<file path="src/rtl/parking_pkg.sv">
// ============================================================================
// Module   : parking_pkg
// Purpose  : Shared types, constants and exit-code helper for the parking lot.
// Revision : 1.0
// ============================================================================
`default_nettype none

package parking_pkg;

    localparam int NUM_SLOTS = 7;
    localparam logic [7:0] DEFAULT_CODE_BASE = 8'd47;

    typedef logic [2:0] slot_idx_t;
    typedef logic [7:0] code_t;

    function automatic code_t code_of(input slot_idx_t slot,
                                      input code_t base = DEFAULT_CODE_BASE);
        return base + code_t'(slot);
    endfunction

endpackage

`default_nettype wire

</file>
<file path="src/rtl/slot_allocator.sv">
// ============================================================================
// Module   : slot_allocator
// Purpose  : Combinational priority encoder picking the highest free slot.
// Revision : 1.0
// ============================================================================
`default_nettype none

module slot_allocator
    import parking_pkg::*;
(
    input  logic [7:1]  i_occupancy,
    output logic        o_found,
    output slot_idx_t   o_slot_idx
);

    // Ascending scan: the last free slot seen is the highest-numbered one.
    always_comb begin
        o_found    = 1'b0;
        o_slot_idx = '0;
        for (int i = 1; i <= NUM_SLOTS; i++) begin
            if (!i_occupancy[i]) begin
                o_found    = 1'b1;
                o_slot_idx = slot_idx_t'(i);
            end
        end
    end

endmodule

`default_nettype wire

</file>
<file path="src/rtl/parking_system.sv">
// ============================================================================
// Module   : parking_system
// Purpose  : Seven-slot parking controller: allocation, coded exit, panel data.
// Revision : 1.0
// ============================================================================
`default_nettype none

module parking_system
    import parking_pkg::*;
#(
    parameter code_t CODE_BASE = DEFAULT_CODE_BASE
)
(
    input  logic        clock,
    input  logic        g1_reset,
    output logic [7:1]  register,
    input  logic        car_exit,
    input  logic [2:0]  exit_from,
    input  logic [7:0]  exit_code,
    input  logic        car_arrival,
    output logic [2:0]  available_slots,
    output logic        can_park,
    output logic [7:0]  l0,
    output logic [7:0]  l1,
    output logic [7:0]  l2,
    output logic [7:0]  l3,
    output logic [7:0]  l4,
    output logic [7:0]  l5,
    output logic [7:0]  l6,
    output logic [7:0]  l7
);

    // Initialisers give reset-equivalent power-up state.
    logic [7:1] r_occ     = '0;
    code_t      r_last    = '0;
    code_t      w_code [1:7];

    logic       w_found;
    slot_idx_t  w_slot;
    logic [7:1] w_arr_hot;
    logic [7:1] w_exit_dec;
    logic [7:1] w_exit_hot;
    logic       w_exit_ok;
    logic [2:0] w_count;

    slot_allocator u_alloc (
        .i_occupancy (r_occ),
        .o_found     (w_found),
        .o_slot_idx  (w_slot)
    );

    // exit_from==0 decodes to no slot, so it can never be accepted.
    always_comb begin
        w_arr_hot  = '0;
        w_exit_dec = '0;
        for (int i = 1; i <= NUM_SLOTS; i++) begin
            w_arr_hot[i]  = car_arrival && w_found && (w_slot == slot_idx_t'(i));
            w_exit_dec[i] = (exit_from == slot_idx_t'(i));
        end
        w_exit_ok  = car_exit && (|(r_occ & w_exit_dec))
                     && (exit_code == code_of(exit_from, CODE_BASE));
        w_exit_hot = w_exit_ok ? w_exit_dec : '0;
    end

    always_ff @(posedge clock) begin
        if (g1_reset) begin
            r_occ  <= '0;
            r_last <= '0;
        end else begin
            r_occ <= (r_occ | w_arr_hot) & ~w_exit_hot;
            if (car_arrival && w_found)
                r_last <= code_of(w_slot, CODE_BASE);
        end
    end

    for (genvar g = 1; g <= NUM_SLOTS; g++) begin : g_slot
        code_t r_code = '0;

        always_ff @(posedge clock) begin
            if (g1_reset)
                r_code <= '0;
            else if (w_arr_hot[g])
                r_code <= code_of(slot_idx_t'(g), CODE_BASE);
            else if (w_exit_hot[g])
                r_code <= '0;
        end

        assign w_code[g] = r_code;
    end

    always_comb begin
        w_count = '0;
        for (int i = 1; i <= NUM_SLOTS; i++)
            w_count = w_count + 3'(r_occ[i]);
    end

    assign register        = r_occ;
    assign available_slots = 3'(NUM_SLOTS) - w_count;
    assign can_park        = (available_slots != 3'd0);
    assign l0              = r_last;
    assign l1              = w_code[1];
    assign l2              = w_code[2];
    assign l3              = w_code[3];
    assign l4              = w_code[4];
    assign l5              = w_code[5];
    assign l6              = w_code[6];
    assign l7              = w_code[7];

endmodule

`default_nettype wire

</file>
<file path="config.mk">
export PLATFORM = ihp-sg13g2
export DESIGN_NAME = parking_system
export DESIGN_NICKNAME = d
export VERILOG_FILES = /design/src/rtl/parking_pkg.sv /design/src/rtl/slot_allocator.sv /design/src/rtl/parking_system.sv
export SDC_FILE = /design/constraint.sdc
export NUM_CORES = 1
export LEC_CHECK = 0
export ABC_AREA = 1
export BUFFER_PORTS_ARGS = -buffer_cell sg13g2_buf_4
export CAP_MARGIN = 10
export CORE_MARGIN = 25
export CORE_UTILIZATION = 45
export DETAILED_ROUTE_END_ITERATION = 8
export PLACE_DENSITY = 0.78
export REMOVE_ABC_BUFFERS = 1
export SLEW_MARGIN = 20
export SYNTH_ARGS = -nofsm -noshare
export SYNTH_HDL_FRONTEND = slang
export SYNTH_SLANG_ARGS = --single-unit
</file>
<file path="constraint.sdc">
create_clock -name clock -period 1.9 [get_ports clock]
set_input_delay 0.19 -clock clock [delete_from_list [all_inputs] [get_ports clock]]
set_output_delay 0.19 -clock clock [all_outputs]
set_load 0.03 [all_outputs]
</file>
==> run summary <==
R2R Path Start = register[7]
Num CTS Buffers = 5
Reg2Reg Depth = 6
Vias = 1408
I/O pin cnt = 90
fin crit share = 80.2%
die width = 129 um
# Taps = 0
max-fanout violation count = 0
CTS max path bufs = 2
GRT Residual Overflow = 0
CTS Sinks = 20
Metal4 GRT Util = 0%
die area = 16700 sq um
Fill cells = 356
port bufs = 54
power share of the clock group = 19.1%
part of the power in registers = 61.6%
hold slack = 0.143 ns
Slew Limit Headroom = 91.7%
first-pass GRT wire length = 9.87 mm
switching power = 223 uW
Slew Limit Fails = 0
Worst Clk Skew = 0.00463 ns
CTS H-tree lvls = 2
fraction of layout instances using a drive strength above 1 = 23.3%
remaining antenna violation count after routing = 0
post-CTS setup repair buffer count = 0
DR pass1 iterations = 4
total power = 964 uW
Root Driver = buf_4
post-synthesis sequential area ratio = 34.7%
fin crit period = 1.52 ns
CTS clk-pin slew, worst paths = 0.04 ns
Gate power share = 19.4%
slack of the worst reg-to-reg path = 0.71 ns
Max-Cap Viols = 0
synthesized area per cell = 11.4 sq um
Hold Crit Endpoint = l0[5]
placed cell count = 304
Total Wirelength = 6.64 mm
Post-Syn Instances = 248
DR WL Metal3 = 3.05 mm
Worst Hold Class = in -> reg
CTS tree = done
R2R Path End = register[1]
wire length on Metal2 = 3.54 mm
crit path kind = reg -> out
synth warn = 1
number of diodes = 0
Avg WL per Cell = 21.5 um
Slew @ Worst Pin = 0.208 ns
Setup violations, final = 0
Leak Pwr = 157 nW
clock latency on the worst-skew pair = 0.18 ns
worst vdd ir = 3130 uV
GPL Wtd Cong = 0.527
Fin Setup TNS = 0 ns
Metal3 GRT Util = 8.90%
initial antenna violation count = 0
status = finished, final reports clean
hold path cells = 2
Int Pwr = 741 uW
Initial Util = 47.4%
GRT Max-Usage Layer = Metal2
WP data arrival = 1.33 ns
Metal4 WL = 55 um
largest net degree at the start of global routing = 9
Placement Rows = 20
critical path capture point type = output port
Critical Path Source Type = flip-flop
fin area = 3680 sq um
synth unique cells = 24
Synth Register Bits = 20
Layout Nets = 326
core area = 5950 sq um
Remaining DRCs = 0
Critical Path RT = 1.71 ns
Metal2 usage = 13.6%
Area Overhead vs Synth = 30.3%
final hold vios = 0
pwr dens = 262 nW/um^2
chip height = 129 um
Sw Share = 23.1%
RSZ-0062 raised after global routing = no
vias per cell = 4.56
Cell Area, Placed = 3600 sq um
critical hold path startpoint = g1_reset
GRT Total Usage = 5.49%
Post-Syn Area = 2820 sq um
post-cts sizing count = 0
final non-filler cell total = 309
Critical Path Fanout Max = 5
vias in the first global route = 1495
# hold bufs at CTS = 0
DR iter-0 viols = 44
Synth Flop Type = dfrbpq_1
fmax = 656 MHz
hpwl dp = 5.96 mm
-- metrics by stage --
| step | worst slack [ns] | utilization [%] |
|---|---|---|
| after floorplan | 0.571 | - |
| after global placement | 0.585 | 60.5 |
| after detailed placement | 0.571 | 60.5 |
| after CTS | 0.374 | 61.8 |
| after global routing | 0.234 | 61.8 |
| final | 0.375 | 61.8 |
-- routing by layer --
| metal | part of all wire [%] | vias up |
|---|---|---|
| Metal4 | 0.83 | 0 |
| Metal2 | 53 | 592 |
| Metal3 | 46 | 12 |
| Metal5 | 0 | - |
| Metal1 | - | 804 |
-- kinds of logic (layout without fill, tap and decap cells) --
family                    count (synthesis)  in the layout  share of synthesized area, %
other                                     2             55                         0.514
DFF                                      20             20                          34.7
xor gates and xnor gates                  7              7                          3.60
and+or+nand+nor                         105            105                          30.8
buffers and inverters                    87             95                          21.5
AOI/OAI and AO/OA                        27             27                          8.87
-- sequential cells by signal (all words and copies together), names as in the netlist --
signal	flops
l7	1
l3	1
l0	6
l5	1
l2	1
l6	1
register	7
l4	1
l1	1
-- cell usage in the layout, fill, tap and decap left out --
master,Yosys,routed
tielo,1,35
nand2_1,41,41
buf_1,53,3
xnor2_1,7,7
inv_8,1,1
buf_4,0,59
nand2b_1,3,3
inv_1,29,29
dfrbpq_1,20,20
and3_1,2,2
nor3_2,1,1
nand3_1,18,18
nand3b_1,1,1
a21oi_2,1,1
nor3_1,7,7
o21ai_1,9,9
nor2_2,1,1
inv_2,3,3
nand4_1,1,1
nand2_2,6,6
tiehi,1,20
a21oi_1,17,17
and2_1,1,1
nor2_1,23,23
-- power by group through the flow --
stage	clock [mW]	combinational, mW	sequential, mW
finish	0.184	0.187	0.593
global route	0.205	0.203	0.595
CTS	0.191	0.184	0.593
detailed placement	0	0.184	0.600
global placement	0	0.182	0.600
floorplan	0	0.0908	0.621
-- synthesized netlist by cell type, types with 2 or more instances --
library cell	n	share of area (%)
a21oi_1	17	5.5
and3_1	2	0.90
buf_1	53	14
dfrbpq_1	20	35
inv_1	29	5.6
inv_2	3	0.77
nand2_1	41	11
nand2_2	6	2.3
nand2b_1	3	0.96
nand3_1	18	5.8
nor2_1	23	5.9
nor3_1	7	2.3
o21ai_1	9	2.9
xnor2_1	7	3.6
-- worst max-delay path by stage --
stage	startpoint	to	slack (ns)	cells after the start
after floorplan	register[6]	available_slots[2]	0.57	9
after CTS	register[6]	available_slots[2]	0.37	10
final	register[6]	available_slots[2]	0.38	10
after global routing	register[6]	available_slots[2]	0.23	10
after global placement	register[6]	available_slots[2]	0.58	10
after detailed placement	exit_from[2]	l4[4]	0.57	11
-- final cells by class --
cell class / instances / area, sq um / area share, %
flip-flops and latches: 20 / 980 / 26.7
clock buffers: 5 / 72.6 / 1.97
repair buffers: 57 / 806 / 21.9
multi-input cells: 139 / 1220 / 33.2
inverters: 33 / 198 / 5.38
tie cells: 55 / 399 / 10.9
-- critical path: stages (launching register included) --
cell and delay (ns):
dfrbpq_1 0.23, inv_1 0.09, nand2_1 0.06, nand2_1 0.06, xnor2_1 0.16, nand2_2 0.10
xnor2_1 0.12, nand2_1 0.06, nand2_1 0.07, a21oi_1 0.08, buf_4 0.13
No activity file was read; power rests on OpenSTA's default activity.
